This run uses the IHP SG13G2 PDK with a modified .lib file. The gates' delay, capacitance and power values were changed, so the results differ from those of the original IHP SG13G2. The other PDK files (.lef, .gds, wire RC) are unchanged.

### config.mk
export PLATFORM = ihp-sg13g2
export DESIGN_NAME = stopwatch_ctrl_flat
export DESIGN_NICKNAME = d
export VERILOG_FILES = /design/src/rtl/stopwatch_pkg.sv /design/src/rtl/stopwatch_ctrl_if.sv /design/src/rtl/key_debounce.sv /design/src/rtl/stopwatch_ctrl.sv /design/src/flat_wrapper.sv
export SDC_FILE = /design/constraint.sdc
export NUM_CORES = 1
export LEC_CHECK = 0
export BUFFER_PORTS_ARGS = -buffer_cell sg13g2_buf_2
export CAP_MARGIN = 5
export CORE_MARGIN = 30
export CORE_UTILIZATION = 45
export CTS_CLUSTER_DIAMETER = 50
export CTS_CLUSTER_SIZE = 7
export DETAILED_ROUTE_END_ITERATION = 10
export LIB_FILES = /design/modified/sg13g2_stdcell_typ_1p20V_25C.lib
export PLACE_DENSITY = 0.72
export SLEW_MARGIN = 25
export SYNTH_ARGS = -nofsm -noshare
export SYNTH_HDL_FRONTEND = slang
export SYNTH_SLANG_ARGS = --single-unit
export TNS_END_PERCENT = 1
### constraint.sdc
create_clock -name clk -period 1.3 [get_ports clk]
set_clock_uncertainty 0.15 [all_clocks]
set_input_delay 0.195 -clock clk [delete_from_list [all_inputs] [get_ports clk]]
set_output_delay 0.195 -clock clk [all_outputs]
set_load 0.03 [all_outputs]
### src/rtl/stopwatch_pkg.sv
// stopwatch_pkg: state encoding, key priority indices and width helpers
// shared by the stopwatch control path.
package stopwatch_pkg;

    typedef enum logic [1:0] {
        IDLE  = 2'b00,
        RUN   = 2'b01,
        PAUSE = 2'b10,
        HALT  = 2'b11
    } sw_state_t;

    // Lower index wins when several presses land in one cycle.
    localparam int ZERO = 0;
    localparam int PAS  = 1;
    localparam int STR  = 2;
    localparam int LAP  = 3;
    localparam int NKEY = 4;

    function automatic int div_width(input int tick_div);
        return (tick_div > 2) ? $clog2(tick_div) : 1;
    endfunction

    function automatic int db_width(input int db_cycles);
        return (db_cycles > 1) ? $clog2(db_cycles + 1) : 1;
    endfunction

endpackage

### src/rtl/stopwatch_ctrl_if.sv
// stopwatch_ctrl_if: raw keys and counter value in, strobes, state and
// display value out.
interface stopwatch_ctrl_if;
    import stopwatch_pkg::*;

    logic       str_n;
    logic       pas_n;
    logic       zero_n;
    logic       lap_n;
    logic [7:0] cnt;
    logic       cnt_en;
    logic       cnt_clr;
    logic       ovf;
    sw_state_t  state;
    logic       run;
    logic [7:0] disp;

    modport master (
        input  str_n, pas_n, zero_n, lap_n, cnt,
        output cnt_en, cnt_clr, ovf, state, run, disp
    );

    modport slave (
        output str_n, pas_n, zero_n, lap_n, cnt,
        input  cnt_en, cnt_clr, ovf, state, run, disp
    );

endinterface

### src/rtl/key_debounce.sv
// key_debounce: 2-FF synchroniser, stability counter and a one-cycle
// pulse on an accepted press (1->0) of an active-low key.
module key_debounce
    import stopwatch_pkg::*;
#(
    parameter int DB_CYCLES = 500000
) (
    input  logic clk,
    input  logic clr,
    input  logic key_n,
    output logic press
);
    localparam int W = db_width(DB_CYCLES);

    logic         s1;
    logic         s2;
    logic         stable;
    logic [W-1:0] ctr;

    always_ff @(posedge clk) begin
        if (clr) begin
            s1     <= 1'b1;
            s2     <= 1'b1;
            stable <= 1'b1;
            ctr    <= '0;
            press  <= 1'b0;
        end else begin
            s1    <= key_n;
            s2    <= s1;
            press <= 1'b0;
            if (s2 == stable) begin
                ctr <= '0;
            end else if (ctr == W'(DB_CYCLES - 1)) begin
                stable <= s2;
                ctr    <= '0;
                press  <= ~s2;
            end else begin
                ctr <= ctr + W'(1);
            end
        end
    end

endmodule

### src/rtl/stopwatch_ctrl.sv
// stopwatch_ctrl: key debounce, count tick and IDLE/RUN/PAUSE/HALT sequencer.
// Optional lap hold display is enabled by defining STOPWATCH_LAP_HOLD_EN.
module stopwatch_ctrl
    import stopwatch_pkg::*;
#(
    parameter int TICK_DIV  = 50000000,
    parameter int DB_CYCLES = 500000,
    parameter int MAX_COUNT = 99,
    parameter int WRAP      = 1
) (
    input logic              clk,
    input logic              clr,
    stopwatch_ctrl_if.master sw
);
    localparam int            DW       = div_width(TICK_DIV);
    localparam logic [DW-1:0] DIV_LAST = DW'(TICK_DIV - 1);
    localparam logic [7:0]    CNT_LAST = 8'(MAX_COUNT);

    sw_state_t       state;
    logic [DW-1:0]   div;
    logic [NKEY-1:0] press;
    logic [NKEY-1:0] sel;
    logic            cnt_en;
    logic            cnt_clr;
    logic            ovf;
    logic            tick;
    logic            at_max;
    logic            halting;

    key_debounce #(.DB_CYCLES(DB_CYCLES)) u_zero (
        .clk(clk), .clr(clr), .key_n(sw.zero_n), .press(press[ZERO])
    );
    key_debounce #(.DB_CYCLES(DB_CYCLES)) u_pas (
        .clk(clk), .clr(clr), .key_n(sw.pas_n), .press(press[PAS])
    );
    key_debounce #(.DB_CYCLES(DB_CYCLES)) u_str (
        .clk(clk), .clr(clr), .key_n(sw.str_n), .press(press[STR])
    );
`ifdef STOPWATCH_LAP_HOLD_EN
    key_debounce #(.DB_CYCLES(DB_CYCLES)) u_lap (
        .clk(clk), .clr(clr), .key_n(sw.lap_n), .press(press[LAP])
    );
`else
    logic unused_lap;
    assign unused_lap = sw.lap_n;
    assign press[LAP] = 1'b0;
`endif

    // Keep only the lowest set bit: the highest-priority press.
    assign sel     = press & (~press + NKEY'(1));
    assign tick    = (state == RUN) && (div == DIV_LAST);
    assign at_max  = (sw.cnt == CNT_LAST);
    assign halting = tick && at_max && (WRAP == 0);

    always_ff @(posedge clk) begin
        if (clr) begin
            state   <= IDLE;
            div     <= '0;
            cnt_en  <= 1'b0;
            cnt_clr <= 1'b0;
            ovf     <= 1'b0;
        end else begin
            cnt_en  <= 1'b0;
            cnt_clr <= 1'b0;
            ovf     <= 1'b0;
            if (state == RUN) begin
                if (tick) begin
                    div <= '0;
                    if (!at_max) begin
                        cnt_en <= 1'b1;
                    end else if (WRAP != 0) begin
                        cnt_clr <= 1'b1;
                        ovf     <= 1'b1;
                    end else begin
                        state <= HALT;
                    end
                end else begin
                    div <= div + DW'(1);
                end
            end else if (state != PAUSE) begin
                div <= '0;
            end
            // Key actions override the tick outcome where they apply.
            unique case (1'b1)
                sel[ZERO]: begin
                    state   <= IDLE;
                    div     <= '0;
                    cnt_en  <= 1'b0;
                    ovf     <= 1'b0;
                    cnt_clr <= 1'b1;
                end
                sel[PAS]: begin
                    if (state == RUN && !halting)
                        state <= PAUSE;
                end
                sel[STR]: begin
                    if (state == IDLE || state == PAUSE)
                        state <= RUN;
                end
                default: ;
            endcase
        end
    end

`ifdef STOPWATCH_LAP_HOLD_EN
    logic       hold;
    logic [7:0] held;

    always_ff @(posedge clk) begin
        if (clr) begin
            hold <= 1'b0;
            held <= '0;
        end else if (sel[ZERO]) begin
            hold <= 1'b0;
        end else if (sel[LAP] && (state == RUN || state == PAUSE)) begin
            hold <= ~hold;
            if (!hold)
                held <= sw.cnt;
        end
    end

    assign sw.disp = hold ? held : sw.cnt;
`else
    assign sw.disp = sw.cnt;
`endif

    assign sw.state   = state;
    assign sw.run     = (state == RUN);
    assign sw.cnt_en  = cnt_en;
    assign sw.cnt_clr = cnt_clr;
    assign sw.ovf     = ovf;

endmodule

### src/flat_wrapper.sv
// flat-port wrapper written by rule: the top's interface ports become plain ports
module stopwatch_ctrl_flat import stopwatch_pkg::*;
#(
    parameter int TICK_DIV  = 50000000,
    parameter int DB_CYCLES = 500000,
    parameter int MAX_COUNT = 99,
    parameter int WRAP      = 1
)
  (clk, clr, sw_str_n, sw_pas_n, sw_zero_n, sw_lap_n, sw_cnt, sw_cnt_en, sw_cnt_clr, sw_ovf, sw_state, sw_run, sw_disp);
  stopwatch_ctrl_if sw_i ();
  input logic clk;
  input logic clr;
  input wire logic [$bits(sw_i.str_n)-1:0] sw_str_n;
  input wire logic [$bits(sw_i.pas_n)-1:0] sw_pas_n;
  input wire logic [$bits(sw_i.zero_n)-1:0] sw_zero_n;
  input wire logic [$bits(sw_i.lap_n)-1:0] sw_lap_n;
  input wire logic [$bits(sw_i.cnt)-1:0] sw_cnt;
  output wire logic [$bits(sw_i.cnt_en)-1:0] sw_cnt_en;
  output wire logic [$bits(sw_i.cnt_clr)-1:0] sw_cnt_clr;
  output wire logic [$bits(sw_i.ovf)-1:0] sw_ovf;
  output wire logic [$bits(sw_i.state)-1:0] sw_state;
  output wire logic [$bits(sw_i.run)-1:0] sw_run;
  output wire logic [$bits(sw_i.disp)-1:0] sw_disp;
  assign sw_i.str_n = sw_str_n;
  assign sw_i.pas_n = sw_pas_n;
  assign sw_i.zero_n = sw_zero_n;
  assign sw_i.lap_n = sw_lap_n;
  assign sw_i.cnt = sw_cnt;
  assign sw_cnt_en = sw_i.cnt_en;
  assign sw_cnt_clr = sw_i.cnt_clr;
  assign sw_ovf = sw_i.ovf;
  assign sw_state = sw_i.state;
  assign sw_run = sw_i.run;
  assign sw_disp = sw_i.disp;
  stopwatch_ctrl #(.TICK_DIV(TICK_DIV), .DB_CYCLES(DB_CYCLES), .MAX_COUNT(MAX_COUNT), .WRAP(WRAP)) u_core (.clk(clk), .clr(clr), .sw(sw_i));
endmodule
### ihp-sg13g2_excerpts/config.mk
# Excerpt of ihp-sg13g2/config.mk
# The design's config.mk overrides what is set with ?=.
export DONT_USE_CELLS += \
sg13g2_lgcp_1 \
sg13g2_sighold \
sg13g2_slgcp_1 \
sg13g2_dfrbp_2
export IO_PLACER_V ?= Metal2
export IO_PLACER_H ?= Metal3
export MIN_ROUTING_LAYER    ?= Metal2
export MAX_ROUTING_LAYER    ?= Metal5
### ihp-sg13g2_excerpts/tech.lef
# Excerpt of ihp-sg13g2/lef/sg13g2_tech.lef
LAYER Metal1
  TYPE ROUTING ;
  DIRECTION HORIZONTAL ;
  PITCH 0.42 ;
  WIDTH 0.16 ;
END Metal1
LAYER Metal2
  TYPE ROUTING ;
  DIRECTION VERTICAL ;
  PITCH 0.48 ;
  WIDTH 0.20 ;
END Metal2
LAYER Metal3
  TYPE ROUTING ;
  DIRECTION HORIZONTAL ;
  PITCH 0.42 ;
  WIDTH 0.20 ;
END Metal3
LAYER Metal4
  TYPE ROUTING ;
  DIRECTION VERTICAL ;
  PITCH 0.48 ;
  WIDTH 0.20 ;
END Metal4
LAYER Metal5
  TYPE ROUTING ;
  DIRECTION HORIZONTAL ;
  PITCH 0.42 ;
  WIDTH 0.20 ;
END Metal5
# Excerpt of ihp-sg13g2/lef/sg13g2_stdcell.lef
SITE CoreSite
  CLASS CORE ;
  SIZE 0.48 BY 3.78 ;
END CoreSite
### ihp-sg13g2_excerpts/setRC.tcl
# Excerpt of ihp-sg13g2/setRC.tcl
# kohm/um and pF/um, for estimates until the routed wires are extracted.
set_layer_rc -layer Metal2 -resistance 2.53519E-03 -capacitance 1.69121E-04
set_layer_rc -layer Metal3 -resistance 1.54329E-03 -capacitance 1.82832E-04
set_layer_rc -layer Metal4 -resistance 6.31424E-04 -capacitance 1.66454E-04
set_layer_rc -layer Metal5 -resistance 6.84051E-04 -capacitance 8.57431E-05
set_wire_rc -signal -resistance 2.07259E-03 -capacitance 1.73072E-04
set_wire_rc -clock -resistance 2.48603E-03 -capacitance 1.44812E-04
### ihp-sg13g2_excerpts/modified/cells.lib
/* modified .lib: these are not the original PDK's values */
/* An excerpt, not the whole library; the values are the modified ones that the flow read. Cells:
   for some kinds of gate, the type with the most instances after synthesis (run 1). Some cells of
   the worst setup path after layout (run 1) are included. Some of that path's arcs have their delay
   table, with only the index points near the path's slews and loads. Further tables are examples,
   with their first few index points only. Everything else is left out. */
/* /design/modified/sg13g2_stdcell_typ_1p20V_25C.lib (modified) */
library (sg13g2_stdcell_typ_1p20V_25C) {
  delay_model : table_lookup;
  capacitive_load_unit (1,pf);
  leakage_power_unit : "1pW";
  time_unit : "1ns";
  voltage_unit : "1V";
  nom_voltage : 1.2;
  power_lut_template (POWER_7x7ds1) {
    variable_1 : input_transition_time;
    variable_2 : total_output_net_capacitance;
  }
  lu_table_template (TIMING_DELAY_7x7ds1) {
    variable_1 : input_net_transition;
    variable_2 : total_output_net_capacitance;
  }
  power_lut_template (passive_POWER_7x1ds1) {
    variable_1 : input_transition_time;
  }
  cell (sg13g2_a21oi_1) {
    area : 9.072;
    cell_leakage_power : 54.949;
    pin (Y) {
      direction : "output";
      function : "!((A1*A2)+B1)";
      max_capacitance : 0.3;
      timing () {
        related_pin : "A1";
        timing_sense : negative_unate;
        timing_type : combinational;
        cell_rise (TIMING_DELAY_7x7ds1) {
          index_1 ("0.0186, 0.0966");
          index_2 ("0.001, 0.0234, 0.039");
          values ( \
            "0.0337753, 0.128666, 0.19349", \
            "0.0523064, 0.152037, 0.217166" \
          );
        }
      }
    }
    pin (A1) {
      direction : "input";
      capacitance : 0.00352629;
    }
    pin (A2) {
      direction : "input";
      capacitance : 0.0035679;
    }
    pin (B1) {
      direction : "input";
      capacitance : 0.0033676;
    }
  }
  cell (sg13g2_and2_1) {
    area : 9.072;
    cell_leakage_power : 79.8138;
    pin (X) {
      direction : "output";
      function : "(A*B)";
      max_capacitance : 0.3;
      timing () {
        related_pin : "A";
        timing_sense : positive_unate;
        timing_type : combinational;
        cell_rise (TIMING_DELAY_7x7ds1) {
          index_1 ("0.0186, 0.0966");
          index_2 ("0.001, 0.0234");
          values ( \
            "0.053701, 0.109416", \
            "0.0797746, 0.136278" \
          );
        }
      }
    }
    pin (A) {
      direction : "input";
      capacitance : 0.00246628;
    }
    pin (B) {
      direction : "input";
      capacitance : 0.00246004;
    }
  }
  cell (sg13g2_buf_1) {
    area : 7.2576;
    cell_leakage_power : 59.5712;
    pin (X) {
      direction : "output";
      function : "A";
      max_capacitance : 0.3;
      timing () {
        related_pin : "A";
        timing_sense : positive_unate;
        timing_type : combinational;
        cell_rise (TIMING_DELAY_7x7ds1) {
          index_1 ("0.0186, 0.0966, 0.174");
          index_2 ("0.0234, 0.039");
          values ( \
            "0.0910989, 0.125524", \
            "0.11789, 0.152371", \
            "0.134915, 0.169331" \
          );
        }
      }
    }
    pin (A) {
      direction : "input";
      capacitance : 0.00217285;
    }
  }
  cell (sg13g2_buf_2) {
    area : 9.072;
    pin (X) {
      direction : "output";
      function : "A";
      max_capacitance : 0.6;
      timing () {
        related_pin : "A";
        timing_sense : positive_unate;
        timing_type : combinational;
        cell_rise (TIMING_DELAY_7x7ds1) {
          index_1 ("0.0186, 0.0966");
          index_2 ("0.001, 0.0468");
          values ( \
            "0.044294, 0.0996996", \
            "0.0738716, 0.130131" \
          );
        }
      }
    }
    pin (A) {
      direction : "input";
      capacitance : 0.00251449;
    }
  }
  cell (sg13g2_dfrbpq_1) {
    area : 48.9888;
    cell_leakage_power : 418.623;
    pin (Q) {
      direction : "output";
      function : "IQ";
      max_capacitance : 0.3;
      timing () {
        related_pin : "CLK";
        timing_sense : non_unate;
        timing_type : rising_edge;
        cell_fall (TIMING_DELAY_7x7ds1) {
          index_1 ("0.0186, 0.0966, 0.174");
          index_2 ("0.0234, 0.039");
          values ( \
            "0.108741, 0.12674", \
            "0.128364, 0.146434", \
            "0.141496, 0.159546" \
          );
        }
      }
    }
    pin (CLK) {
      direction : "input";
      capacitance : 0.00293586;
      internal_power () {
        rise_power (passive_POWER_7x1ds1) {
          index_1 ("0.0186, 0.0966");
          values ( \
            "0.00950025, 0.00916803" \
          );
        }
      }
    }
    pin (D) {
      direction : "input";
      capacitance : 0.0015048;
    }
    pin (RESET_B) {
      direction : "input";
      capacitance : 0.00539186;
    }
    ff (IQ,IQN) {
      clear : "RESET_B'";
      clocked_on : "CLK";
      next_state : "D";
    }
  }
  cell (sg13g2_inv_1) {
    area : 5.4432;
    cell_leakage_power : 55.4428;
    pin (Y) {
      direction : "output";
      function : "!(A)";
      max_capacitance : 0.3;
      timing () {
        related_pin : "A";
        timing_sense : negative_unate;
        timing_type : combinational;
        cell_rise (TIMING_DELAY_7x7ds1) {
          index_1 ("0.0186, 0.0966");
          index_2 ("0.001, 0.0234");
          values ( \
            "0.0135727, 0.056032", \
            "0.02629, 0.0840701" \
          );
        }
      }
    }
    pin (A) {
      direction : "input";
      capacitance : 0.00324022;
    }
  }
  cell (sg13g2_mux2_1) {
    area : 18.144;
    cell_leakage_power : 236.485;
    pin (X) {
      direction : "output";
      function : "(!S*A0)+(S*A1)";
      max_capacitance : 0.3;
      timing () {
        related_pin : "A0";
        timing_sense : positive_unate;
        timing_type : combinational;
        cell_rise (TIMING_DELAY_7x7ds1) {
          index_1 ("0.0186, 0.0966");
          index_2 ("0.001, 0.0234");
          values ( \
            "0.0443246, 0.0839456", \
            "0.0642493, 0.104057" \
          );
        }
      }
    }
    pin (A0) {
      direction : "input";
      capacitance : 0.0040596;
    }
    pin (A1) {
      direction : "input";
      capacitance : 0.00421153;
    }
    pin (S) {
      direction : "input";
      capacitance : 0.00737345;
    }
  }
  cell (sg13g2_nand2b_2) {
    area : 14.5152;
    pin (Y) {
      direction : "output";
      function : "!(!A_N*B)";
      max_capacitance : 0.6;
      timing () {
        related_pin : "A_N";
        timing_sense : positive_unate;
        timing_type : combinational;
        cell_fall (TIMING_DELAY_7x7ds1) {
          index_1 ("0.0186, 0.0966, 0.174");
          index_2 ("0.001, 0.0468");
          values ( \
            "0.0732658, 0.163763", \
            "0.106477, 0.197169", \
            "0.129229, 0.221037" \
          );
        }
      }
    }
    pin (A_N) {
      direction : "input";
      capacitance : 0.00296957;
    }
    pin (B) {
      direction : "input";
      capacitance : 0.00758114;
    }
  }
  cell (sg13g2_nand3_1) {
    area : 9.072;
    cell_leakage_power : 59.2857;
    pin (Y) {
      direction : "output";
      function : "!(A*B*C)";
      max_capacitance : 0.3;
    }
    pin (A) {
      direction : "input";
      capacitance : 0.00388769;
    }
    pin (B) {
      direction : "input";
      capacitance : 0.00406281;
    }
    pin (C) {
      direction : "input";
      capacitance : 0.00402188;
    }
  }
  cell (sg13g2_nor2_1) {
    area : 7.2576;
    cell_leakage_power : 59.7049;
    pin (Y) {
      direction : "output";
      function : "!(A+B)";
      max_capacitance : 0.3;
      timing () {
        related_pin : "A";
        timing_sense : negative_unate;
        timing_type : combinational;
        cell_rise (TIMING_DELAY_7x7ds1) {
          index_1 ("0.0186, 0.0966, 0.174");
          index_2 ("0.001, 0.0234, 0.039");
          values ( \
            "0.0264272, 0.108938, 0.165498", \
            "0.0413347, 0.128545, 0.185296", \
            "0.0494348, 0.145653, 0.203128" \
          );
        }
      }
      internal_power () {
        related_pin : "B";
        rise_power (POWER_7x7ds1) {
          index_1 ("0.0186, 0.0966, 0.174");
          index_2 ("0.001, 0.0234");
          values ( \
            "0.0029629, 0.00351708", \
            "0.00285225, 0.00318111", \
            "0.00305664, 0.00315177" \
          );
        }
      }
    }
    pin (A) {
      direction : "input";
      capacitance : 0.00377044;
    }
    pin (B) {
      direction : "input";
      capacitance : 0.00361963;
    }
  }
  cell (sg13g2_o21ai_1) {
    area : 9.072;
    cell_leakage_power : 106.378;
    pin (Y) {
      direction : "output";
      function : "!((A1+A2)*B1)";
      max_capacitance : 0.3;
      timing () {
        related_pin : "A1";
        timing_sense : negative_unate;
        timing_type : combinational;
        cell_rise (TIMING_DELAY_7x7ds1) {
          index_1 ("0.0186, 0.0966, 0.174");
          index_2 ("0.001, 0.0234, 0.039");
          values ( \
            "0.0347576, 0.116286, 0.172112", \
            "0.0495811, 0.133137, 0.189109", \
            "0.0592197, 0.147558, 0.203735" \
          );
        }
      }
    }
    pin (A1) {
      direction : "input";
      capacitance : 0.00485503;
    }
    pin (A2) {
      direction : "input";
      capacitance : 0.00481046;
    }
    pin (B1) {
      direction : "input";
      capacitance : 0.00462187;
    }
  }
  cell (sg13g2_or2_1) {
    area : 9.072;
    cell_leakage_power : 52.8517;
    pin (X) {
      direction : "output";
      function : "(A+B)";
      max_capacitance : 0.3;
      timing () {
        related_pin : "A";
        timing_sense : positive_unate;
        timing_type : combinational;
        cell_rise (TIMING_DELAY_7x7ds1) {
          index_1 ("0.0186, 0.0966, 0.174");
          index_2 ("0.001, 0.0234, 0.039");
          values ( \
            "0.035511, 0.0770748, 0.104438", \
            "0.0589242, 0.100818, 0.128214", \
            "0.0740231, 0.116464, 0.143835" \
          );
        }
      }
    }
    pin (A) {
      direction : "input";
      capacitance : 0.003555;
    }
    pin (B) {
      direction : "input";
      capacitance : 0.00330785;
    }
  }
  cell (sg13g2_tiehi) {
    area : 7.2576;
    cell_leakage_power : 33.6783;
    pin (L_HI) {
      direction : "output";
      function : "1";
    }
  }
  cell (sg13g2_xor2_1) {
    area : 14.5152;
    cell_leakage_power : 85.0158;
    pin (X) {
      direction : "output";
      function : "(A^B)";
      max_capacitance : 0.3;
      timing () {
        related_pin : "A";
        timing_sense : non_unate;
        timing_type : combinational;
        cell_rise (TIMING_DELAY_7x7ds1) {
          index_1 ("0.0186, 0.0966, 0.174");
          index_2 ("0.001, 0.0234");
          values ( \
            "0.0422829, 0.13728", \
            "0.0628845, 0.161112", \
            "0.075492, 0.181174" \
          );
        }
      }
      internal_power () {
        related_pin : "B";
        rise_power (POWER_7x7ds1) {
          index_1 ("0.0186, 0.0966");
          index_2 ("0.001, 0.0234");
          values ( \
            "0.00875743, 0.00824142", \
            "0.0078986, 0.00783018" \
          );
        }
      }
    }
    pin (A) {
      direction : "input";
      capacitance : 0.00614744;
    }
    pin (B) {
      direction : "input";
      capacitance : 0.0054951;
    }
  }
}
Results with the modified .lib:
# Yosys cells after proc, flatten, opt, wreduce, memory -nomap -nowiden
# Index checks and enable logic that the tools add are counted.
[totals]
word_cells = 79
memories = 0
ram_bits = 0
out_inout_bits = 14
register_bits = 100
rom_bits = 0
input_bits = 14
latch_bits = 0
[classes]
n_bitwise = 13
n_reduce_logical = 17
n_mul = 0
add_sub_neg = 5
n_shift = 0
muxes = 11
order_cmp = 0
div_mod_pow = 0
eq_ne = 13
[op_table]
columns = ["cell", "n"]
rows = [
  ["$mux W26", 3],
  ["$add A19 B1 Y19 const B", 3],
  ["$eq A19 B19 Y1 const B", 3],
  ["$add A26 B1 Y26 const B", 1],
  ["$eq A26 B26 Y1 const B", 1],
  ["$reduce_or A3 Y1", 6],
  ["$not A1 Y1", 11],
  ["$eq A8 B7 Y1 const B", 1],
  ["$ne A2 B2 Y1 const B", 3],
  ["$pmux W2 S3", 1],
  ["$reduce_and A2 Y1", 3],
  ["$mux W1", 5],
  ["$mux W2", 2],
  ["$reduce_or A4 Y1", 1],
  ["$add A3 B1 Y3 const B", 1],
  ["$and A3 B3 Y3", 1],
  ["$eq A1 B1 Y1", 3],
  ["$not A3 Y3", 1],
  ["$reduce_and A3 Y1", 1],
  ["$reduce_bool A3 Y1", 1],
  ["$eq A2 B1 Y1 const B", 1],
  ["$eq A2 B2 Y1 const B", 1],
  ["$logic_not A2 Y1", 1],
  ["$reduce_bool A2 Y1", 1],
  ["other kinds (3)", 3],
]

# Depth between registers and ports, before layout
# Gate-level depths: netlist (run 1).
[logic_depth]
ltp_word = 5
ltp_mapped = 9
depth_no_buf = 6

# Hierarchy
# A second synthesis (run 1) with hierarchy kept.
[unflattened]
cells_unflattened = 601
area_unflattened_um2 = 10078.5
[by_module_without_submodules]
columns = ["mod", "n_inst", "area_each_um2", "cells_per_inst", "seq_area_each_um2"]
rows = [
  ["key_debounce", 3, 2208.1, 121, 1126.7],
  ["stopwatch_ctrl", 1, 3454.2, 238, 1518.7],
]

# Worst setup path after synthesis (run 1)
# Ideal clock, no wire load.
[synth_path]
path_kind = "register -> register"
from = "register u_core.u_zero.ctr[0]"
to = "register u_core.u_zero.ctr[13]"
required_ps = 1090
period_less_slack_ps = 1090
t_arrival_ps = 880
setup_ps = 60
slack_ps = 210
n_path_buf = 3
stages_incl_launch_ff = 9
cell_sequence = "dfrbpq_1 > buf_8 > nand4_1 > nor2_2 > nand3_1 > nand3b_1 > buf_8 > buf_16 > nor2_1"
[synth_between]
elab_chain_len = 2
elab_cells_between_ends = 3
classes_between = "1 x add/sub; 1 x eq/ne; 1 x reduce/logical"
[synth_rtl]
columns = ["item", "line_no", "rtl"]
rows = [
  ["start, declared", "key_debounce.sv:18", "logic [W-1:0] ctr;"],
  ["start signal, assigned", "key_debounce.sv:38", "ctr <= ctr + W'(1);"],
  ["branches (longest 2 deep; another with $add A19 B1 Y19)", "-", ""],
]
# Parallel ways; which one is timed is not known.
# A chain may end at the register's enable or synchronous reset.

# Final worst setup path (run 1)
[layout_path]
from = "register u_core.state[1] (netlist: u_core.sw.state[1])"
to = "output sw_run"
[layout_between]
elab_chain_len = 1
[layout_rtl]
columns = ["item", "line_no", "rtl"]
rows = [
  ["start, declared", "stopwatch_ctrl.sv:19", "sw_state_t state;"],
  ["start signal, assigned", "stopwatch_ctrl.sv:57", "state <= IDLE;"],
  ["start signal, assigned", "stopwatch_ctrl.sv:75", "state <= HALT;"],
  ["start signal, assigned", "stopwatch_ctrl.sv:86", "state <= IDLE;"],
  ["$eq A2 B1 Y1", "stopwatch_ctrl.sv:128", "assign sw.run = (state == RUN);"],
  ["end, declared", "flat_wrapper.sv:22", "output wire logic [$bits(sw_i.run)-1:0] sw_run;"],
]
# Every way passes these cells.

# Cells and area after synthesis (run 1), for the excerpt's cell types
[synth_cells_by_type]
columns = ["lib_cell", "n", "area_um2"]
rows = [
  ["dfrbpq_1", 100, 4898.9],
  ["nor2_1", 82, 595.1],
  ["nand3_1", 41, 372.0],
  ["buf_1", 39, 283.0],
  ["xor2_1", 37, 537.1],
  ["inv_1", 26, 141.5],
  ["a21oi_1", 17, 154.2],
  ["o21ai_1", 15, 136.1],
  ["buf_2", 13, 117.9],
  ["or2_1", 13, 117.9],
  ["and2_1", 10, 90.7],
  ["mux2_1", 2, 36.3],
  ["tiehi", 1, 7.3],
  ["types not in the excerpt (19)", 166, 1979.2],
  ["total", 562, 9467.2],
]

# Worst setup path after layout (run 1), arc by arc
# Extracted parasitics: loads include the wires, and delays are computed at the effective capacitance, not at the whole load.
[layout_path_start]
path_kind = "register -> output"
launch_clk_at_ns = 0.2198
[layout_path_arcs]
columns = ["lib_cell", "arc", "edges", "wire_delay_in_ns", "input_slew_ns", "output_load_pF", "cell_delay_ns"]
rows = [
  ["dfrbpq_1", "CLK to Q", "rise to fall", 0.0000, 0.0217, 0.0287, 0.1155],
  ["nand2b_2", "A_N to Y", "fall to fall", 0.0002, 0.0487, 0.0242, 0.1317],
  ["inv_1", "A to Y", "fall to rise", 0.0002, 0.0760, 0.0208, 0.0703],
  ["buf_2", "A to X", "rise to rise", 0.0001, 0.0662, 0.0334, 0.1017],
  ["buf_1", "A to X", "rise to rise", 0.0003, 0.0614, 0.0248, 0.1086],
  ["buf_2", "A to X", "rise to rise", 0.0004, 0.0846, 0.0339, 0.1092],
]
[layout_path_end]
t_arrival_ns = 0.8587
required_ns = 0.9550
slack_ns = 0.0963

Results with the modified .lib:
==> impl_results.md, run 1 <==
- Metal3 wire len: 5180 um
- Worst-case clock buffer depth: 2
- Crit end category: output port
- Period Utilization, post-route: 0.926
- GR Overflow Total: 0
- Switching Share: 0.154
- Final Cell Area: 11100 sq um
- Postcts setup bufs: 0
- Starting Density: 0.456
- Core Util, Final: 0.533
- Final HPWL DP: 10300 um
- Vias/cell: 5.55
- Max-fanout violation count: 1
- Core area: 20800 sq um
- Largest net degree at the start of global routing: 17
- Final ANT Viol Nets: 0
- Max-cap viol count: 0
- Worst-Skew Late Latency: 230 ps
- Layout Nets: 705
- Metal4 wire length: 326 um
- Gate power share: 0.018
- Place WS: 156 ps
- # port buffers: 26
- Tmin final: 1200 ps
- Hold Violations, Final: 0
- VDD IR max: 13.2 mV
- Worst min-delay path category: reg2reg
- Chip Width: 205 um
- Area Growth Syn to Fin: 16.8%
- Cells after Synth: 562
- Vias in the first global route: 3875
- Final worst slack: 96.3 ps
- Register area share after synthesis: 0.517
- CTS tree: built
- Most frequent cells in the layout: 100 x dfrbpq_1, 100 x tiehi, 82 x nor2_1
- Well Taps: 0
- Leakage: 0.397 uW
- DIE AREA: 42000 sq um
- CP required: 950 ps
- I/O pin count: 28
- RSZ-0062 raised after global routing: yes
- Clk network pwr share: 0.433
- GP Congestion: 0.471
- Gr usage total: 0.0459
- CTS sink count: 100
- Wire length on Metal2: 8290 um
- CP Max Fanout: 6
- Synthesized area: 9470 sq um
- Cts bufs inserted: 17
- Violated checks: max-fanout violations
- Worst Path Arrival: 860 ps
- Initial DRC count: 169
- Status: finished, violations left
- Highest routed layer: Metal5
- Switch Pwr: 1010 uW
- P_int: 5510 uW
- Die Y: 205 um
- Ys Warns: 1
- Non-Filler Instances: 701
- Total number of vias: 3893
- DRC violations left: 0
- Critical path launch point type: flop
- Worst slew pin tran: 254 ps
- Routed WL: 13800 um
- Post-synthesis sequential element count: 100
- Syn Area/Cell: 16.8 sq um
- Synth unique cells: 32
- Dpl cells: 663
- Placed Area: 10100 sq um
- Register share of total power: 0.549
- Final TNS setup: 0 ps
- Slew margin rel.: 0.899
- Root buf cell: buf_8
- Wire per inst: 19.7 um
- Max Clk Rate: 831 MHz
- First-pass GRT wire length: 23200 um
- Final setup vio count: 0
- CTS H-tree depth: 4
- Top_reg_cell synth: dfrbpq_1
- First-pass iteration count of the detailed router: 4
- Power Density: 590 nW/um^2
- Share of cells above drive strength 1: 0.0799
- Critical path type: reg2out
- Clock transition at path regs: 20 ps
- Initial antenna violation count: 0
- ANT cells: 0
- Row count: 38
- Fin. max-slew vios: 0
## sequential cells by signal, summed over array words and instances, names as in the netlist
| register | count |
|---|---|
| u_core.div | 26 |
| u_core.sw.cnt_clr | 1 |
| u_core.sw.cnt_en | 1 |
| u_core.sw.ovf | 1 |
| u_core.sw.state | 2 |
| u_core.u_pas.ctr | 19 |
| u_core.u_pas.press | 1 |
| u_core.u_pas.s1 | 1 |
| u_core.u_pas.s2 | 1 |
| u_core.u_pas.stable | 1 |
| u_core.u_str.ctr | 19 |
| u_core.u_str.press | 1 |
| u_core.u_str.s1 | 1 |
| u_core.u_str.s2 | 1 |
| u_core.u_str.stable | 1 |
| u_core.u_zero.ctr | 19 |
| u_core.u_zero.press | 1 |
| u_core.u_zero.s1 | 1 |
| u_core.u_zero.s2 | 1 |
| u_core.u_zero.stable | 1 |
## synth_stat cells, types with 6 or more instances
cell type | n | area, sq um
inv_1 | 26 | 142
buf_1 | 39 | 283
nor2_1 | 82 | 595
and3_1 | 6 | 76.2
nor4_1 | 18 | 196
xor2_1 | 37 | 537
nand2_1 | 31 | 225
and4_1 | 7 | 102
and2_1 | 10 | 90.7
nand4_1 | 33 | 359
xnor2_1 | 27 | 392
nand3_1 | 41 | 372
a22oi_1 | 8 | 86.8
dfrbpq_1 | 100 | 4900
or2_1 | 13 | 118
buf_2 | 13 | 118
a21oi_1 | 17 | 154
o21ai_1 | 15 | 136
## metal layers
metal	track usage	up-vias
Metal1	-	2121
Metal2	0.126	1696
Metal3	0.0645	72
Metal4	0.000630	4
Metal5	0	-
## worst paths after layout
check        slack [ps]                        endpoint  depth (start not counted)                       startpoint
max                 100                          sw_run                          5  u_core.sw.state[1]$_SDFFE_PP0P_
max reg2reg         130    u_core.sw.cnt_clr$_SDFF_PP0_                          6       u_core.div[4]$_SDFFE_PP0P_
min reg2reg           1  u_core.u_zero.press$_SDFF_PP0_                          1      u_core.u_zero.s2$_SDFF_PP1_
min                   1  u_core.u_zero.press$_SDFF_PP0_                          1      u_core.u_zero.s2$_SDFF_PP1_
## power groups by stage
stage	Sequential [uW]	Clock, uW	Combinational (uW)
6_report	3580	2820	121
5_1_grt	3580	3000	135
4_1_cts	3580	2880	117
3_5_place_dp	3600	0	103
3_3_place_gp	3600	0	101
2_1_floorplan	3600	0	87.5
## cell families after synthesis
group | Yosys count | synth area share
AND/OR/NAND/NOR | 270 | 0.261
flip-flops | 100 | 0.517
XOR/XNOR | 64 | 0.0981
AO/OA/AOI/OAI | 40 | 0.0398
multiplexers | 3 | 0.00594
buffers and inverters | 84 | 0.0769
other | 1 | 0.000767
## critical path, stage by stage (launching register included)
cell and delay [ps]:
dfrbpq_1 120, nand2b_2 130, inv_1 70, buf_2 100, buf_1 110, buf_2 110
## area by class of cell
class,count,area (sq um)
clock buffers,17,749
clock inverters,12,65.3
flip-flops and latches,100,4900
fillers,1127,9690
tie cells,100,726
multi-input cells,377,3840
inverters,26,142
repair buffers,69,639
## per-stage QoR
stage	hold slack (ps)	power, uW
3_3_place_gp	-8.57	3700
3_5_place_dp	-5.65	3710
4_1_cts	0.261	6570
5_1_grt	4.39	6710
6_report	1.13	6520
2_1_floorplan	-11.6	3690
## timing repair
item / 4_1_cts / 5_1_grt
hold buffers: 8 / 1
setup endpoints to repair: 0 / 2
hold endpoints to repair: 7 / 1
resized for setup: 0 / 2
(Power assumes the default switching activity.)
==> inputs of run 2 (changes only) <==
--- a/config.mk
+++ b/config.mk
@@ -7,7 +7,6 @@
 export LEC_CHECK = 0
 export BUFFER_PORTS_ARGS = -buffer_cell sg13g2_buf_2
 export CAP_MARGIN = 5
-export CORE_MARGIN = 30
 export CORE_UTILIZATION = 45
 export CTS_CLUSTER_DIAMETER = 50
 export CTS_CLUSTER_SIZE = 7
Results with the modified .lib:
==> impl_results.md, run 2 (synthesis gave the netlist of run 1 again) <==
- Status: finished, violations left
- Violated checks: negative hold slack, max-fanout violations
- Postcts setup bufs: 0 (unchanged)
- CP Max Fanout: 7 (+1)
- Critical path type: reg2reg
- CP required: 1310 ps (+360 ps)
- Root buf cell: buf_8
- Largest net degree at the start of global routing: 17 (unchanged)
- Wire length on Metal2: 7600 um (-8.3%)
- Vias in the first global route: 3832 (-1.1%)
- CTS sink count: 100 (unchanged)
- Min Hold Slack: -0.641 ps (-1.77 ps)
- FF-to-FF path depth: 8 (+2)
- Most frequent cells in the layout: 100 x dfrbpq_1, 100 x tiehi, 82 x nor2_1
- Worst-Skew Late Latency: 230 ps (about the same)
- FF-to-FF setup slack: 140 ps (about the same)
- Fin. max-slew vios: 0 (unchanged)
- Vias/cell: 5.60 (+0.75%)
- Crit-path leading delay family: simple AND/OR/NAND/NOR gates
- Max-fanout violation count: 1 (unchanged)
- Crit end category: flop
- Chip Width: 180 um (-12%)
- Cts bufs inserted: 17 (unchanged)
- DRC violations left: 0 (unchanged)
- First-pass GRT wire length: 22400 um (-3.5%)
- Die Y: 180 um (-12%)
- Hold Violations, Final: 3 (+3)
- Leakage: 0.396 uW (-0.19%)
- Worst slew pin tran: 254 ps (-0.654 ps)
- Max-cap viol count: 0 (unchanged)
- CTS H-tree depth: 4 (unchanged)
- Initial DRC count: 220 (+30%)
- Well Taps: 0 (unchanged)
- CP max stage delay: 150 ps (+20 ps)
- Clock transition at path regs: 20 ps (about the same)
- Initial antenna violation count: 0 (unchanged)
- Hold Path Origin: u_core.u_zero.s1$_SDFF_PP1_
- Max Clk Rate: 860 MHz (+3.5%)
- First-pass iteration count of the detailed router: 4 (unchanged)
- Metal4 wire length: 367 um (+13%)
- Final setup vio count: 0 (unchanged)
- Final ANT Viol Nets: 0 (unchanged)
- Number of flip-flops in the largest register: 26 (unchanged)
- # port buffers: 26 (unchanged)
- GP Congestion: 0.457 (-3.0%)
- Wire per inst: 18.8 um (-4.7%)
- # resized after CTS: 0 (unchanged)
- Worst min-delay path category: reg2reg
- GR Overflow Total: 0 (unchanged)
- Share of cells above drive strength 1: 0.0715 (-0.00836)
- CP startpoint: u_core.div[1]$_SDFFE_PP0P_
- I/O pin count: 28 (unchanged)
- Power Density: 593 nW/um^2 (+0.63%)
- Critical path launch point type: flop
- RSZ-0062 raised after global routing: no
- DIE AREA: 32400 sq um (-23%)
- Core area: 20800 sq um (unchanged)
- Starting Density: 0.456 (unchanged)
- Gr usage total: 0.0582 (+0.0123)
- ANT cells: 0 (unchanged)
- VDD IR max: 16.3 mV (+24%)
- Slew margin rel.: 0.899 (about the same)
- Worst Path Arrival: 1180 ps (+320 ps)
- WHS Path Cells: 1 (unchanged)
- Worst R2R End: u_core.div[21]$_SDFFE_PP0P_
- Total number of vias: 3911 (+0.46%)
- Final HPWL DP: 9820 um (-4.9%)
- Final worst slack: 137 ps (+40.2 ps)
- Layout Nets: 703 (-0.28%)
- Place WS: 153 ps (-3.12 ps)
- Worst-case clock buffer depth: 2 (unchanged)
- Routed WL: 13100 um (-5.0%)
- R2r startpoint: u_core.div[1]$_SDFFE_PP0P_
- Metal3 wire len: 5140 um (-0.62%)
- Cell chain of the critical path: nand4_1 -> buf_1 -> nor3_1 -> nand4_1 -> buf_1 -> buf_1 -> nand4_1 -> nand3_1
- CTS tree: built
- Top reg by flops: u_core.div
- Critical path buffer and inverter count: 3 (-1)
- Sink of the worst hold path: u_core.u_zero.s2$_SDFF_PP1_
- Tmin final: 1160 ps (-40.2 ps)
- Final TNS setup: 0 ps (unchanged)
- Area Growth Syn to Fin: 16.1%
- Period Utilization, post-route: 0.895 (-0.0310)
- Row count: 38 (unchanged)
- Worst-path cell with the longest stage delay: buf_1
[run 2: worst reg2reg max path: cells and delay by family, from the launching register on]
kind / cells / stage delay, ps
and+or+nand+nor: 5 / 430
DFF: 1 / 130
buffers and inverters: 3 / 400
[run 2: area by class of cell]
cell class                 count  area, sq um
inverter                      26          142
clock buffer                  17          749
sequential                   100         4900
tie                          100          726
fill                        1152         9760
clock inverter                12         65.3
timing repair buffer          67          579
multi-input combinational    377         3830
[run 2: stage by stage]
| step | instances | hold WS, ps | utilization | total power (uW) | cell area, sq um |
|---|---|---|---|---|---|
| 5_1_grt | 699 | 8.00 | 0.530 | 6710 | 11000 |
| 2_1_floorplan | 661 | -11.6 | - | 3690 | 10200 |
| 6_report | 699 | -0.641 | 0.530 | 6520 | 11000 |
| 3_3_place_gp | 665 | -8.02 | 0.487 | 3700 | 10100 |
| 4_1_cts | 699 | 0.112 | 0.530 | 6580 | 11000 |
| 3_5_place_dp | 665 | -3.92 | 0.487 | 3700 | 10100 |
[run 2: where the power goes]
part	switching, uW	internal, uW
sequential	5.29	3570
clock	927	1900
combinational	79.4	34.5
[run 2: worst max-delay path by stage]
stage / end / slack, ps / depth (start not counted)
3_3_place_gp: u_core.div[20]$_SDFFE_PP0P_ / 170 / 8
5_1_grt: u_core.div[21]$_SDFFE_PP0P_ / 30 / 8
6_report: u_core.div[21]$_SDFFE_PP0P_ / 140 / 8
3_5_place_dp: u_core.div[21]$_SDFFE_PP0P_ / 150 / 8
2_1_floorplan: u_core.u_zero.ctr[13]$_SDFF_PP0_ / 210 / 8
4_1_cts: u_core.div[21]$_SDFFE_PP0P_ / 140 / 8
[run 2: timing repair]
| item | in CTS | in global routing |
|---|---|---|
| endpoints found under the setup margin | 0 | 0 |
| hold endpoints to repair | 4 | 0 |
| hold buffers | 5 | 0 |
[run 2: routing by layer]
layer | vias to the layer above | track usage | share of wire
Metal1 | 2107 | - | -
Metal2 | 1689 | 0.161 | 0.58
Metal3 | 107 | 0.0810 | 0.39
Metal4 | 8 | 0.000413 | 0.028
Metal5 | - | 0 | 0.0012
==> inputs of run 3 (changes only) <==
--- a/config.mk
+++ b/config.mk
@@ -12,7 +12,7 @@
 export CTS_CLUSTER_SIZE = 7
 export DETAILED_ROUTE_END_ITERATION = 10
 export LIB_FILES = /design/modified/sg13g2_stdcell_typ_1p20V_25C.lib
-export PLACE_DENSITY = 0.72
+export PLACE_DENSITY_LB_ADDON = 0.12
 export SLEW_MARGIN = 25
 export SYNTH_ARGS = -nofsm -noshare
 export SYNTH_HDL_FRONTEND = slang
Results with the modified .lib:
==> impl_results.md, run 3 (synthesis gave the netlist of run 1 again) <==
- CP required: 1310 ps (about the same)
- Final setup vio count: 0 (unchanged)
- Number of flip-flops in the largest register: 26 (unchanged)
- R2r startpoint: u_core.div[2]$_SDFFE_PP0P_
- Initial DRC count: 144 (-35%)
- GP Congestion: 0.460 (+0.59%)
- CP startpoint: clr
- Crit end category: flop
- Worst min-delay path category: reg2reg
- Place WS: 186 ps (+33.5 ps)
- Dpl cells: 663 (-0.30%)
- Starting Density: 0.456 (unchanged)
- CTS tree: built
- Gr usage total: 0.0564 (-0.00186)
- Final ANT Viol Nets: 0 (unchanged)
- Status: finished, violations left
- FF-to-FF setup slack: 170 ps (+30 ps)
- GR Overflow Total: 0 (unchanged)
- Worst-Skew Late Latency: 220 ps (about the same)
- Clock transition at path regs: 20 ps (about the same)
- Max-fanout violation count: 1 (unchanged)
- # resized after CTS: 0 (unchanged)
- Worst R2R End: u_core.div[25]$_SDFFE_PP0P_
- I/O pin count: 28 (unchanged)
- Vias/cell: 5.37 (-4.0%)
- Tmin final: 1150 ps (-15.0 ps)
- Row count: 38 (unchanged)
- Power Density: 590 nW/um^2 (-0.57%)
- Routed WL: 13000 um (-1.2%)
- Slew margin rel.: 0.898 (about the same)
- Vias in the first global route: 3852 (+0.52%)
- Worst Path Arrival: 1160 ps (-20 ps)
- Total number of vias: 3766 (-3.7%)
- Most frequent cells in the layout: 100 x dfrbpq_1, 100 x tiehi, 82 x nor2_1
- Hold Violations, Final: 0 (-3)
- DIE AREA: 32400 sq um (unchanged)
- CP Max Fanout: 8 (+1)
- WHS Path Cells: 1 (unchanged)
- Max Clk Rate: 871 MHz (+1.3%)
- Share of cells above drive strength 1: 0.0813 (+0.00978)
- FF-to-FF path depth: 7 (-1)
- Fin. max-slew vios: 0 (unchanged)
- Area Growth Syn to Fin: 16.8%
- Layout Nets: 705 (+0.28%)
- DRC violations left: 0 (unchanged)
- Root buf cell: buf_8
- First-pass iteration count of the detailed router: 4 (unchanged)
- RSZ-0062 raised after global routing: no
- Cts bufs inserted: 17 (unchanged)
- Final HPWL DP: 9510 um (-3.2%)
- CTS H-tree depth: 4 (unchanged)
- Leakage: 0.391 uW (-1.1%)
- Die Y: 180 um (unchanged)
- Critical path launch point type: input pin
- Worst-case clock buffer depth: 2 (unchanged)
- CTS sink count: 100 (unchanged)
- Violated checks: max-fanout violations
- Well Taps: 0 (unchanged)
- # port buffers: 26 (unchanged)
- Top reg by flops: u_core.div
- First-pass GRT wire length: 21900 um (-2.0%)
- Wire per inst: 18.5 um (-1.5%)
- Chip Width: 180 um (unchanged)
- Max-cap viol count: 0 (unchanged)
- VDD IR max: 4.96 mV (-70%)
- ANT cells: 0 (unchanged)
- Final TNS setup: 0 ps (unchanged)
- Largest net degree at the start of global routing: 17 (unchanged)
- Period Utilization, post-route: 0.883 (-0.0115)
- Final worst slack: 152 ps (+15.0 ps)
- Worst slew pin tran: 255 ps (+1.46 ps)
- Critical path type: in2reg
- Worst setup path end: u_core.div[17]$_SDFFE_PP0P_
- Core area: 20800 sq um (unchanged)
- Initial antenna violation count: 0 (unchanged)
- Non-Filler Instances: 701 (+0.29%)
==> run 3: cell count changes in the layout (fill, tap and decap cells not counted) <==
cell / delta
buf_1: -9
buf_2: +6
buf_4: +1
dlygate4sd3_1: +4
==> run 3: timing repair <==
| action | CTS | global route |
|---|---|---|
| endpoints found under the hold margin | 12 | 0 |
| setup buffers | 0 | 0 |
| hold buffers | 9 | 0 |
| endpoints found under the setup margin | 0 | 0 |
==> run 3: critical path, stage by stage <==
cell and delay, ps:
dlygate4sd3_1 290, buf_2 80, or2_1 100, nor2_1 170, buf_2 150, nand4_1 120, nand3_1 50
==> run 3: power by group <==
part / internal, uW / switching, uW
combinational: 40.6 / 78.5
clock: 1900 / 926
sequential: 3570 / 4.78
total: 5520 / 1010
==> run 3: metrics by stage <==
stage	power [uW]	hold slack (ps)	cell area [sq um]	utilization
final	6530	0.339	11100	0.533
after global routing	6730	9.04	11100	0.533
after CTS	6600	2.82	11100	0.533
after detailed placement	3700	-5.74	10100	0.487
after global placement	3700	-6.00	10100	0.487
after floorplan	3690	-11.6	10200	-
==> run 3: per-layer routing <==
metal / global-route usage / wire, um / vias to the layer above
Metal5: 0 / 0 / -
Metal4: 0 / 133 / 0
Metal3: 0.0857 / 5450 / 39
Metal2: 0.147 / 7390 / 1609
Metal1: - / - / 2118
==> run 3: worst min-delay path by stage <==
stage,start,end,slack (ps)
after detailed placement,u_core.u_pas.s1$_SDFF_PP1_,u_core.u_pas.s2$_SDFF_PP1_,-6
after floorplan,u_core.u_zero.s2$_SDFF_PP1_,u_core.u_zero.press$_SDFF_PP0_,-10
after CTS,u_core.u_pas.s1$_SDFF_PP1_,u_core.u_pas.s2$_SDFF_PP1_,3
final,u_core.u_pas.s1$_SDFF_PP1_,u_core.u_pas.s2$_SDFF_PP1_,0.3
after global placement,u_core.u_str.s2$_SDFF_PP1_,u_core.u_str.press$_SDFF_PP0_,-6
after global routing,u_core.u_pas.s1$_SDFF_PP1_,u_core.u_pas.s2$_SDFF_PP1_,9
==> run 3: cell type report <==
class                   count  area, sq um
fillers                  1166         9690
flip-flops and latches    100         4900
clock buffers              17          749
inverters                  26          142
multi-input cells         377         3830
tie cells                 100          726
repair buffers             69          648
clock inverters            12         65.3
